`config.mk`:
```
export PLATFORM = ihp-sg13g2
export DESIGN_NAME = serial_adder_ctrl
export DESIGN_NICKNAME = d
export VERILOG_FILES = /design/src/rtl/adder_pkg.sv /design/src/rtl/full_adder.sv /design/src/rtl/serial_adder_ctrl.sv
export SDC_FILE = /design/constraint.sdc
export NUM_CORES = 1
export LEC_CHECK = 0
export ABC_AREA = 0
export BUFFER_PORTS_ARGS = -buffer_cell sg13g2_buf_2
export CAP_MARGIN = 10
export CORE_MARGIN = 24
export CORE_UTILIZATION = 55
export CTS_BUF_LIST = sg13g2_buf_2
export CTS_CLUSTER_DIAMETER = 100
export CTS_CLUSTER_SIZE = 8
export DETAILED_ROUTE_END_ITERATION = 6
export PLACE_DENSITY = 0.87
export SLEW_MARGIN = 20
export SYNTH_ARGS = -nofsm -noshare
export SYNTH_HDL_FRONTEND = slang
export SYNTH_SLANG_ARGS = --single-unit
```
`constraint.sdc`:
```
create_clock -name clk -period 1.11 [get_ports clk]
set_input_delay 0.0555 -clock clk [delete_from_list [all_inputs] [get_ports clk]]
set_output_delay 0.0555 -clock clk [all_outputs]
set_load 0.01 [all_outputs]
```
`src/rtl/adder_pkg.sv`:
```
// Shared types and limits for the bit-serial adder controller.
package adder_pkg;

  typedef enum logic [1:0] {
    IDLE = 2'd0,
    RUN  = 2'd1,
    FIN  = 2'd2
  } adder_state_t;

  localparam int ADDER_MAX_WIDTH = 64;

endpackage

```
`src/rtl/full_adder.sv`:
```
// One-bit full adder cell; count is the carry out.
module full_adder (
  input  logic a,
  input  logic b,
  input  logic cin,
  output logic sum,
  output logic count
);

  assign sum   = a ^ b ^ cin;
  assign count = (a & b) | (cin & (a ^ b));

endmodule

```
`src/rtl/serial_adder_ctrl.sv`:
```
// Bit-serial WIDTH-bit adder: drives one full_adder cell LSB first with a
// registered carry, behind a start/busy/done handshake.
module serial_adder_ctrl
  import adder_pkg::*;
#(
  parameter int WIDTH = 8
) (
  input  logic             clk,
  input  logic             rst,
  input  logic             start,
  input  logic [WIDTH-1:0] a,
  input  logic [WIDTH-1:0] b,
  input  logic             cin,
  output logic             busy,
  output logic             done,
  output logic [WIDTH-1:0] sum,
  output logic             cout,
  output logic             ovf
);

  localparam int CNT_W = (WIDTH > 1) ? $clog2(WIDTH) : 1;
  localparam logic [CNT_W-1:0] CNT_LAST = CNT_W'(WIDTH - 1);

  if (WIDTH < 1 || WIDTH > ADDER_MAX_WIDTH) begin : g_bad_width
    $error("serial_adder_ctrl: WIDTH out of range");
  end

  adder_state_t     state_q, state_d;
  logic [WIDTH-1:0] sa_q, sa_d;
  logic [WIDTH-1:0] sb_q, sb_d;
  logic [WIDTH-1:0] sw_q, sw_d;
  logic [CNT_W-1:0] cnt_q, cnt_d;
  logic             c_q, c_d;
  logic             c_msb_in_q, c_msb_in_d;
  logic [WIDTH-1:0] sum_q, sum_d;
  logic             cout_q, cout_d;
  logic             ovf_q, ovf_d;
  logic             done_q, done_d;

  logic fa_sum;
  logic fa_cout;

  full_adder u_fa (
    .a     (sa_q[0]),
    .b     (sb_q[0]),
    .cin   (c_q),
    .sum   (fa_sum),
    .count (fa_cout)
  );

  always_comb begin
    state_d    = state_q;
    sa_d       = sa_q;
    sb_d       = sb_q;
    sw_d       = sw_q;
    cnt_d      = cnt_q;
    c_d        = c_q;
    c_msb_in_d = c_msb_in_q;
    sum_d      = sum_q;
    cout_d     = cout_q;
    ovf_d      = ovf_q;
    done_d     = 1'b0;

    case (state_q)
      IDLE: begin
        if (start) begin
          sa_d    = a;
          sb_d    = b;
          c_d     = cin;
          cnt_d   = '0;
          state_d = RUN;
        end
      end
      RUN: begin
        // Sum bits enter at the MSB so that after WIDTH shifts bit 0 sits at the LSB.
        sa_d = sa_q >> 1;
        sb_d = sb_q >> 1;
        sw_d = (sw_q >> 1) | (WIDTH'(fa_sum) << (WIDTH - 1));
        c_d  = fa_cout;
        if (cnt_q == CNT_LAST) begin
          c_msb_in_d = c_q;
          state_d    = FIN;
        end else begin
          cnt_d = cnt_q + 1'b1;
        end
      end
      FIN: begin
        sum_d   = sw_q;
        cout_d  = c_q;
        ovf_d   = c_msb_in_q ^ c_q;
        done_d  = 1'b1;
        state_d = IDLE;
      end
      default: state_d = IDLE;
    endcase
  end

  always_ff @(posedge clk) begin
    if (rst) begin
      state_q    <= IDLE;
      sa_q       <= '0;
      sb_q       <= '0;
      sw_q       <= '0;
      cnt_q      <= '0;
      c_q        <= 1'b0;
      c_msb_in_q <= 1'b0;
      sum_q      <= '0;
      cout_q     <= 1'b0;
      ovf_q      <= 1'b0;
      done_q     <= 1'b0;
    end else begin
      state_q    <= state_d;
      sa_q       <= sa_d;
      sb_q       <= sb_d;
      sw_q       <= sw_d;
      cnt_q      <= cnt_d;
      c_q        <= c_d;
      c_msb_in_q <= c_msb_in_d;
      sum_q      <= sum_d;
      cout_q     <= cout_d;
      ovf_q      <= ovf_d;
      done_q     <= done_d;
    end
  end

  assign busy = (state_q != IDLE);
  assign done = done_q;
  assign sum  = sum_q;
  assign cout = cout_q;
  assign ovf  = ovf_q;

endmodule

```
# After elaboration in Yosys (flattened, before gate mapping)

Cells that the tools add are included.

Register bits after elaboration: 42

Reductions and logical operators: 7
Bitwise gates (word level): 7
$add $sub $neg: 1
Mux-type cells: 13
Equality and inequality tests: 6

Operators by type and width:

| cell                                                | count |
|---|---|
| case mux 8 bit (2 select lines)                     | 2 |
| 2-to-1 mux 8 bit                                    | 2 |
| OR 7 x 8 -> 8 bit                                   | 1 |
| 2-to-1 mux 3 bit                                    | 2 |
| != test 2 bit, second input constant                | 3 |
| case mux 3 bit (2 select lines)                     | 1 |
| AND reduction 2 bit                                 | 3 |
| 2-to-1 mux 2 bit                                    | 2 |
| case mux 2 bit (2 select lines)                     | 1 |
| nonzero test 2 bit                                  | 2 |
| adder 3 x 1 -> 3 bit, second input constant         | 1 |
| equality test 3 bit, second input constant          | 1 |
| AND reduction 3 bit                                 | 1 |
| XOR 1 bit                                           | 3 |
| AND 1 bit                                           | 2 |
| equality test 2 x 1 -> 1 bit, second input constant | 1 |
| equality test 2 bit, second input constant          | 1 |
| zero test 2 bit                                     | 1 |
| 2-to-1 mux 1 bit                                    | 2 |
| case mux 1 bit (2 select lines)                     | 1 |
| OR 1 bit                                            | 1 |

# Logic depth before layout (Yosys ltp)

Gate-level depths: netlist of run 1.

Depth after elaboration: 4
Gate-level depth with buffers: 7

# Hierarchy

From an unflattened synthesis of run 1, not the netlist that was laid out.

Cells, all modules: 209
Area, all modules: 3509.0 µm²

Modules (own cells, without submodules):

| module            | cells an instance | times used | seq. area each (µm²) | area an instance (µm²) |
|---|---|---|---|---|
| serial_adder_ctrl | 204               | 1          | 2057.5               | 3456.4 |
| full_adder        | 5                 | 1          | 0.0                  | 52.6 |

# Worst setup path after synthesis of run 1

Ideal clock, no wire load.

Path kind: register -> register
From: register state_q[0]
To: register c_msb_in_q
Path slack: 173 ps
Setup time: 125 ps
Path buffers: 1
Cell stages (with the launch flop): 6
Clock period less this slack: 937 ps
Data arrival time: 812 ps
Cells stage by stage: dfrbpq_1 buf_8 nor2b_2 nand4_1 mux2_1 nor2b_1

Longest elaborated chain between the ends: 2

RTL lines:

| item                          | line                     | source |
|---|---|---|
| from (decl)                   | serial_adder_ctrl.sv:28  | `adder_state_t state_q, state_d;` |
| from (signal assigned)        | serial_adder_ctrl.sv:112 | `state_q <= state_d;` |
| equality test 2 x 1 -> 1 bit  | serial_adder_ctrl.sv:64  | `case (state_q)` |
| AND reduction 2 bit (no line) | -                        |  |
| to (signal assigned)          | serial_adder_ctrl.sv:118 | `c_msb_in_q <= c_msb_in_d;` |
| to (decl)                     | serial_adder_ctrl.sv:34  | `logic c_msb_in_q, c_msb_in_d;` |

Every way passes these cells.
A chain may end at the register's enable or synchronous reset.

# Worst setup path in the final report of run 1

From: register state_q[1]
To: register sa_q[5]

Longest elaborated chain between the ends: 3

RTL lines:

| item                                                                   | line                     | source |
|---|---|---|
| equality test 2 x 1 -> 1 bit / zero test 2 bit (equally long branches) | serial_adder_ctrl.sv:64  |  |
| nonzero test 2 bit (no line) / != test 2 bit (equally long branches)   | -                        |  |
| AND reduction 2 bit (no line)                                          | -                        |  |
| to (signal assigned)                                                   | serial_adder_ctrl.sv:101 | `sa_q <= '0;` |
| to (signal assigned)                                                   | serial_adder_ctrl.sv:113 | `sa_q <= sa_d;` |
| to (decl)                                                              | serial_adder_ctrl.sv:29  | `logic [WIDTH-1:0] sa_q, sa_d;` |

Parallel ways exist; a longest one is shown, timed or not.

==> results.json, run 1 <==
{
  "status": "complete, no violations",
  "reg2reg_to": "sa_q[5]",
  "setup_viol": 0,
  "num_antenna_cells": 0,
  "drive_gt1_frac": 0.1503,
  "synth_cell_type_count": 22,
  "grt_max_degree": 9,
  "seqCellArea_um2": 2059,
  "drv_cap": 0,
  "cp-start-kind": "flip-flop",
  "cts-buffers-inserted": 9,
  "overflow": 0,
  "synth_area_um2": 3573,
  "crit_path_max_fanout": 8,
  "setup.worst_path.start": "state_q[1]",
  "hold_viol_final": 0,
  "finalCritPeriodShare": 0.9067,
  "crit_type": "flip-flop to flip-flop",
  "hp-start": "start",
  "nFillCells": 271,
  "final_cells": 326,
  "via_count": 1777,
  "critical_path.max_stage_delay_ns": 0.27,
  "antenna_found_initial": 0,
  "cts_tree": "built",
  "wl_metal4_um": 297,
  "wirelength_mm": 6.964,
  "power_density_nw_per_um2": 623.3,
  "clockRootBuffer": "buf_2",
  "grt_pass1_vias": 1747,
  "dp_hpwl_mm": 5.070,
  "wl_metal2_mm": 3.928,
  "final_util": 0.7584,
  "relSlewSlack": 0.9108,
  "multi_input_area_um2": 1272,
  "cpMaxStageDelayCell": "dfrbpq_1",
  "wl_metal3_mm": 2.737,
  "drv_fanout": 0,
  "cts_buffer_depth": 2,
  "layout_setup_ws_ns": 0.1036,
  "tapCellCount": 0,
  "post-place-ws_ns": 0.07343,
  "fmax_ghz": 0.9936,
  "htreeDepth": 3,
  "clk_pin_slew_ns": 0.07,
  "holdPathEnd": "sa_q[7]",
  "peakVddDrop_uv": 3400,
  "dr.pass1.iters": 4,
  "die_width_um": 128.6,
  "drt_iter0_drc": 103,
  "grt_pass1_wl_mm": 11.04,
  "path_buf_inv": 1,
  "io_pins": 32,
  "syn_to_final_growth_pct": 28.64,
  "drtAntennaViolNets": 0,
  "drv_slew": 0,
  "yosys_register_bits": 42,
  "rrSetupSlack_ns": 0.10,
  "crit_family": "flip-flops",
  "route.detailed.drc": 0,
  "r2r-start": "state_q[1]",
  "vias_per_cell": 5.451,
  "end_kind": "flip-flop",
  "grtUsageTotal": 0.06199,
  "fin_nets": 342,
  "clock_latency_ns": 0.25,
  "ys_warn_count": 1,
  "setup_tns_ns": 0,
  "synth.top_cell.area_share": 0.5760,
  "worst_hold_path_type": "input port to flip-flop",
  "worst_slew_pin_slew_ns": 0.2236,
  "worstPathRequired_ns": 1.21,
  "hold-path-cell-count": 5,
  "avgSynthCellArea_um2": 16.54,
  "p_leak_nw": 116.7,
  "synth.yosys.seq_area_share": 0.5760,
  "die_y_um": 128.6,
  "fin_crit_ns": 1.006,
  "gp_congestion": 0.4470,
  "clock-sinks": 42,
  "crit_chain": "or2_1, buf_1, a21oi_1, a221oi_1",
  "arrival_ns": 1.11,
  "rsz0062_at_grt": "no",
  "routedWlPerCell_um": 21.36,
  "rows": 20,
  "synthCells": 216,
  "yosys.area.top_type": "dfrbpq_1",
  "start_util": 0.5895,
  "io_buffers": 31,
  "worstRegToRegCells": 4,
  "fin_worst_skew_ns": 0.009247,
  "dieArea_um2": 16540,
  "synth.area.top_cells": "dfrbpq_1 58%, nand2_1 10%, a21oi_1 8.4%",
  "core_area_um2": 6060,
  "dp_cells": 294
}
## cell usage after synthesis, drive strengths merged
master  count
mux2        2
nor2       13
a22oi       4
a21oi      33
inv        18
dfrbpq     42
nand2b      3
nor2b       5
or2         2
a21o        1
a221oi     14
xor2        1
nor3        2
buf        17
xnor2       2
nand2      49
nand4       1
tiehi       1
o21ai       6
## registers in the layout, indices dropped and copies added (netlist names)
signal      count
c_msb_in_q      1
c_q             1
cnt_q           3
cout            1
done            1
ovf             1
sa_q            8
sb_q            8
state_q         2
sum             8
sw_q            8
## through the flow
step	total power [mW]	hold WS, ns	area [µm²]
floorplan	2.282	0.1682	3870
finish	2.865	0.08540	4596
detailed placement	2.348	0.2381	4191
CTS	2.866	0.008582	4567
global route	2.965	0.08542	4596
global placement	2.340	0.2217	4191
## layout by cell type (no fill, tap or decap)
master	count
a221oi_1	14
o21ai_1	6
buf_4	2
buf_1	17
dfrbpq_2	1
xor2_1	1
nand2b_1	2
a21o_1	1
dlygate4sd3_1	17
nor2b_1	4
nand4_1	1
nand2_1	49
or2_1	2
nor3_1	2
a21oi_1	33
nor2_1	13
a22oi_1	4
nand2b_2	1
dfrbpq_1	41
xnor2_1	2
inv_1	24
tiehi	42
nor2b_2	1
buf_2	44
mux2_1	2
## worst min-delay path: stages
cell	delay [ns]
buf_2	0.07
inv_1	0.03
nor2_1	0.04
a22oi_1	0.08
nor2_1	0.04
## kinds of logic after synthesis
logic type | after synthesis | synth area share
simple gates | 75 | 0.1605
compound gates | 58 | 0.1716
flops | 42 | 0.5760
buf+inv | 35 | 0.06755
xor+xnor | 3 | 0.01219
mux | 2 | 0.01016
other cells | 1 | 0.002032
## worst max-delay path by stage
stage / endpoint / cells past startpoint
after floorplan: c_msb_in_q / 5
after global placement: sw_q[6] / 5
after detailed placement: sw_q[6] / 5
after CTS: sa_q[0] / 5
after global routing: sa_q[5] / 4
final: sa_q[5] / 4
## layer usage
layer	track usage	vias up	part of all wire
Metal1	-	927	-
Metal2	0.1728	782	0.56
Metal3	0.08570	68	0.39
Metal4	0	0	0.043
Metal5	0	-	0
## timing repair
action                                 CTS  global route
setup endpoints to repair                0            17
resized for setup                        0             3
endpoints found under the hold margin   16             1
setup buffers                            0             0
hold buffers                            16             1
## where the power goes
group | switching [mW] | internal [mW] | total (mW)
logic | 0.127 | 0.109 | 0.236
clock network | 0.331 | 0.176 | 0.507
registers | 0.0245 | 2.10 | 2.12
total | 0.482 | 2.38 | 2.86
## final cells by class
cell class / count / area share
Clock inverter: 6 / 0.007106
Multi-Input combinational cell: 138 / 0.2767
Tie cell: 42 / 0.06632
Timing Repair Buffer: 71 / 0.1627
Clock buffer: 9 / 0.01777
Inverter: 18 / 0.02132
Sequential cell: 42 / 0.4481
(Power assumes the default switching activity.)
==> run 2, diff against run 1 <==
--- a/config.mk
+++ b/config.mk
@@ -14,7 +14,7 @@
 export CTS_CLUSTER_DIAMETER = 100
 export CTS_CLUSTER_SIZE = 8
 export DETAILED_ROUTE_END_ITERATION = 6
-export PLACE_DENSITY = 0.87
+export PLACE_DENSITY = 0.8
 export SLEW_MARGIN = 20
 export SYNTH_ARGS = -nofsm -noshare
 export SYNTH_HDL_FRONTEND = slang
==> constraint.sdc (replaced) <==
create_clock -name clk -period 1.3 [get_ports clk]
set_input_delay 0.065 -clock clk [delete_from_list [all_inputs] [get_ports clk]]
set_output_delay 0.065 -clock clk [all_outputs]
set_load 0.01 [all_outputs]
==> results.json, run 2 (synthesis results as in run 1) <==
{
  "p_total_mw": 2.424,
  "relSlewSlack": 0.8945,
  "rsz0062_at_grt": "no",
  "setup_viol": 0,
  "finalCritPeriodShare": 0.8088,
  "drv_slew": 0,
  "cts_tree": "built",
  "cts_buffer_depth": 2,
  "via_count": 1668,
  "worstPathRequired_ns": 1.42,
  "status": "complete, no violations",
  "drive_gt1_frac": 0.1273,
  "fmax_ghz": 0.9510,
  "endpoint": "sa_q[3]",
  "dieArea_um2": 16540,
  "worst_slew_pin_slew_ns": 0.2646,
  "grtUsageTotal": 0.05531,
  "start_util": 0.5895,
  "cp-start-kind": "flip-flop",
  "hold_viol_final": 0,
  "vias_per_cell": 5.180,
  "end_kind": "flip-flop",
  "gp_congestion": 0.4615,
  "crit_type": "flip-flop to flip-flop",
  "fin_crit_ns": 1.051,
  "crit_path_max_fanout": 7,
  "io_pins": 32,
  "cts_setup_buffers": 0,
  "grt_pass1_wl_mm": 9.950,
  "clockRootBuffer": "buf_2",
  "fin_worst_skew_ns": 0.005777,
  "num_antenna_cells": 0,
  "rows": 20,
  "syn_to_final_growth_pct": 26.76,
  "io_buffers": 31,
  "r2r-start": "state_q[0]",
  "grt_pass1_vias": 1723,
  "die_y_um": 128.6,
  "dr.pass1.iters": 4,
  "power_density_nw_per_um2": 535.2,
  "peakVddDrop_uv": 6498,
  "core_area_um2": 6060,
  "htreeDepth": 3,
  "arrival_ns": 1.17,
  "clock_latency_ns": 0.24,
  "tapCellCount": 0,
  "setup.worst_path.start": "state_q[0]",
  "nFillCells": 294,
  "cts_resized": 0,
  "mostFrequentLayoutCell": "nand2_1",
  "clock-sinks": 42,
  "drt_iter0_drc": 81,
  "layout_common_cells": "49 x nand2_1, 42 x dfrbpq_1, 42 x tiehi, 40 x buf_2, 33 x a21oi_1",
  "die_width_um": 128.6,
  "cts-buffers-inserted": 9,
  "drv_cap": 0,
  "drv_fanout": 0,
  "dp_hpwl_mm": 4.534,
  "setup_tns_ns": 0,
  "worstRegToRegCells": 6,
  "wirelength_mm": 6.125,
  "antenna_found_initial": 0,
  "clk_pin_slew_ns": 0.07,
  "grt_max_degree": 9,
  "routedWlPerCell_um": 19.02,
  "route.detailed.drc": 0,
  "worst_hold_path_type": "input port to flip-flop",
  "p_leak_nw": 115.0,
  "reg2reg_to": "sa_q[3]",
  "drtAntennaViolNets": 0,
  "overflow": 0,
  "fin_nets": 338,
  "rrSetupSlack_ns": 0.25
}
-- run 2: changes by cell type in the layout (fill, tap and decap cells not counted) --
cell and change:
buf_2 -4, buf_1 +3, buf_4 -2, dfrbpq_1 +1, dfrbpq_2 -1, dlygate4sd3_1 -1
nand2b_1 +1, nand2b_2 -1
-- run 2: worst min-delay path by stage --
stage,start,endpoint,slack [ns],cells past startpoint
floorplan,a[0],sa_q[0],0.18,2
global placement,rst,c_msb_in_q,0.24,2
detailed placement,rst,c_msb_in_q,0.25,2
CTS,a[3],sa_q[3],0.04,3
global route,a[3],sa_q[3],0.02,3
finish,a[3],sa_q[3],0.06,3
-- run 2: timing repair --
item | 4_1_cts | 5_1_grt
endpoints found under the hold margin | 18 | 0
hold buffers | 16 | 0
endpoints found under the setup margin | 0 | 0
-- run 2: power by group --
group | switching, mW | internal [mW]
logic | 0.0992 | 0.0877
registers | 0.0209 | 1.79
clock network | 0.275 | 0.151
total | 0.395 | 2.03
-- run 2: routing by layer --
| layer | vias to the layer above | track usage | routed length [µm] |
|---|---|---|---|
| Metal4 | 2 | 0 | 222 |
| Metal3 | 37 | 0.08394 | 2590 |
| Metal1 | 922 | - | - |
| Metal2 | 707 | 0.1444 | 3291 |
| Metal5 | - | 0 | 21 |
-- run 2: cell type report --
cell class	count	area [µm²]	share of cell area
clock inverter	6	32.66	0.007212
tie	42	304.8	0.06731
timing repair buffer	67	687.7	0.1518
clock buffer	9	81.65	0.01803
inverter	18	97.98	0.02163
multi-input combinational	138	1266	0.2796
sequential	42	2058	0.4543
-- run 2: critical path, stage by stage (launching register included) --
cell and delay [ns]:
dfrbpq_1 0.23, buf_1 0.12, nand2b_1 0.19, buf_1 0.17
nor2_1 0.08, a21oi_1 0.05, a21oi_1 0.09
-- run 2: metrics by stage --
stage	area [µm²]	std cells	hold slack [ns]	utilization	setup slack [ns]
2_1_floorplan	3870	257	0.1777	-	0.3630
3_3_place_gp	4153	291	0.2442	0.6853	0.2666
3_5_place_dp	4153	291	0.2452	0.6853	0.2320
4_1_cts	4529	322	0.04023	0.7473	0.2202
5_1_grt	4529	322	0.02100	0.7473	0.1321
6_report	4529	322	0.06234	0.7473	0.2485
==> run 3, diff against run 2 <==
--- a/config.mk
+++ b/config.mk
@@ -9,12 +9,12 @@
 export BUFFER_PORTS_ARGS = -buffer_cell sg13g2_buf_2
 export CAP_MARGIN = 10
 export CORE_MARGIN = 24
-export CORE_UTILIZATION = 55
+export CORE_UTILIZATION = 52
 export CTS_BUF_LIST = sg13g2_buf_2
 export CTS_CLUSTER_DIAMETER = 100
 export CTS_CLUSTER_SIZE = 8
 export DETAILED_ROUTE_END_ITERATION = 6
-export PLACE_DENSITY = 0.8
+export PLACE_DENSITY = 0.79
 export SLEW_MARGIN = 20
 export SYNTH_ARGS = -nofsm -noshare
 export SYNTH_HDL_FRONTEND = slang
==> constraint.sdc (replaced) <==
create_clock -name clk -period 0.94 [get_ports clk]
set_input_delay 0.047 -clock clk [delete_from_list [all_inputs] [get_ports clk]]
set_output_delay 0.047 -clock clk [all_outputs]
set_load 0.01 [all_outputs]
==> results.json, run 3 (synthesis results as in run 1) <==
{
  "status": "complete, no violations",
  "clock_latency_ns": 0.25,
  "crit_path_max_fanout": 6,
  "htreeDepth": 3,
  "cp-start-kind": "flip-flop",
  "fin_nets": 352,
  "fin_worst_skew_ns": 0.008436,
  "start_util": 0.5451,
  "syn_to_final_growth_pct": 32.50,
  "finalCritPeriodShare": 0.9501,
  "critical_path.max_stage_delay_ns": 0.21,
  "end_kind": "flip-flop",
  "power_density_nw_per_um2": 717.3,
  "post-place-ws_ns": -0.02840,
  "drive_gt1_frac": 0.1815,
  "crit_type": "flip-flop to flip-flop",
  "worstPathRequired_ns": 1.03,
  "cts_buffer_depth": 2,
  "drt_iter0_drc": 78,
  "dp_cells": 300,
  "rsz0062_at_grt": "yes",
  "grt_util_metal4": 0,
  "p_leak_nw": 138.8,
  "tapCellCount": 0,
  "io_pins": 32,
  "clockRootBuffer": "buf_2",
  "layout_setup_ws_ns": 0.04693,
  "r2r-start": "state_q[0]",
  "arrival_ns": 0.99,
  "drtAntennaViolNets": 0,
  "hold_viol_final": 0,
  "cts-buffers-inserted": 9,
  "dr.pass1.iters": 4,
  "grt_pass1_wl_mm": 10.35,
  "io_buffers": 31,
  "wirelength_mm": 6.515,
  "antenna_found_initial": 0,
  "metal3_usage": 0.07711,
  "worst_slew_pin_slew_ns": 0.1746,
  "route.detailed.drc": 0,
  "num_antenna_cells": 0,
  "via_count": 1756,
  "die_width_um": 130.9,
  "final_util": 0.7223,
  "worst_hold_path_type": "input port to flip-flop",
  "worstRegToRegCells": 5,
  "grt_pass1_vias": 1793,
  "reg2reg_to": "sa_q[6]",
  "crit_chain": "nor2_1, or2_2, buf_1, a21oi_1, a221oi_1",
  "peakVddDrop_uv": 4714,
  "die_y_um": 130.9,
  "drv_slew": 0,
  "holdPathEnd": "sb_q[7]",
  "drv_cap": 0,
  "grt_max_degree": 9,
  "cts_tree": "built",
  "clk_pin_slew_ns": 0.06,
  "rows": 21,
  "grtUsageTotal": 0.05313,
  "final_cells": 336,
  "overflow": 0,
  "routedWlPerCell_um": 19.39,
  "whs_ns": 0.09282,
  "drv_fanout": 0,
  "hp-start": "start",
  "p_total_mw": 3.396,
  "cpMaxStageDelayCell": "dfrbpq_2",
  "fmax_ghz": 1.120,
  "mostFrequentLayoutCell": "buf_2",
  "top_usage_layer": "Metal2",
  "fin_crit_ns": 0.8931,
  "vias_per_cell": 5.226,
  "hold-path-cell-count": 5,
  "relSlewSlack": 0.9304,
  "dp_hpwl_mm": 4.815,
  "core_area_um2": 6554,
  "grtUsagemetal2": 0.1433,
  "clock-sinks": 42,
  "rrSetupSlack_ns": 0.05,
  "setup_viol": 0,
  "dieArea_um2": 17130,
  "layout_common_cells": "51 x buf_2, 49 x nand2_1, 42 x tiehi, 40 x dfrbpq_1, 33 x a21oi_1",
  "gp_congestion": 0.4802
}
==> run 3: changes by cell type in the layout (fill, tap and decap cells not counted), sizes merged <==
cell         change
buf             +13
dlygate4sd3      +1
==> run 3: area by class of cell <==
type	instances	area, µm²
multi-input cells	138	1274
flip-flops and latches	42	2061
repair buffers	81	881.8
fillers	316	1820
inverters	18	97.98
tie cells	42	304.8
clock inverters	6	32.66
clock buffers	9	81.65
==> run 3: metal layers <==
layer,part of all wire,vias up,wire (µm)
Metal5,0,-,0
Metal4,0.033,0,218
Metal3,0.41,42,2645
Metal2,0.56,769,3651
Metal1,-,945,-
==> run 3: how the worst max path moves through the flow <==
stage | slack (ns) | cells after the start | end | from
finish | 0.05 | 5 | sa_q[6] | state_q[0]
detailed placement | -0.03 | 6 | sa_q[3] | state_q[0]
floorplan | 0.003 | 5 | c_msb_in_q | state_q[0]
global placement | 0.03 | 5 | sb_q[1] | state_q[0]
CTS | 0.01 | 5 | sa_q[1] | state_q[0]
global route | -0.05 | 5 | sa_q[6] | state_q[0]
==> run 3: power by group <==
group          switching (mW)  internal, mW
Combinational           0.147         0.147
Clock                   0.386         0.209
Sequential             0.0291          2.48
Total                   0.563          2.83
==> run 3: repair_timing <==
item                                    4_1_cts  5_1_grt
hold endpoints to repair                     17        1
hold buffers                                 16        1
endpoints found under the setup margin        6       28
setup buffers                                 1        3
pin swaps                                     0        4
resized for setup                             3       11
==> run 3: metrics by stage <==
step	instance area, µm²	TNS [ns]
3_5_place_dp	4277	-0.02840
2_1_floorplan	3870	0
3_3_place_gp	4277	0
6_report	4734	0
4_1_cts	4665	0
5_1_grt	4734	-0.09410
==> run 3: critical path, delay by kind of cell (launching register included) <==
family	cells	cell delay [ns]
simple gates	2	0.23
compound gates	2	0.21
flops	1	0.21
buf+inv	1	0.10
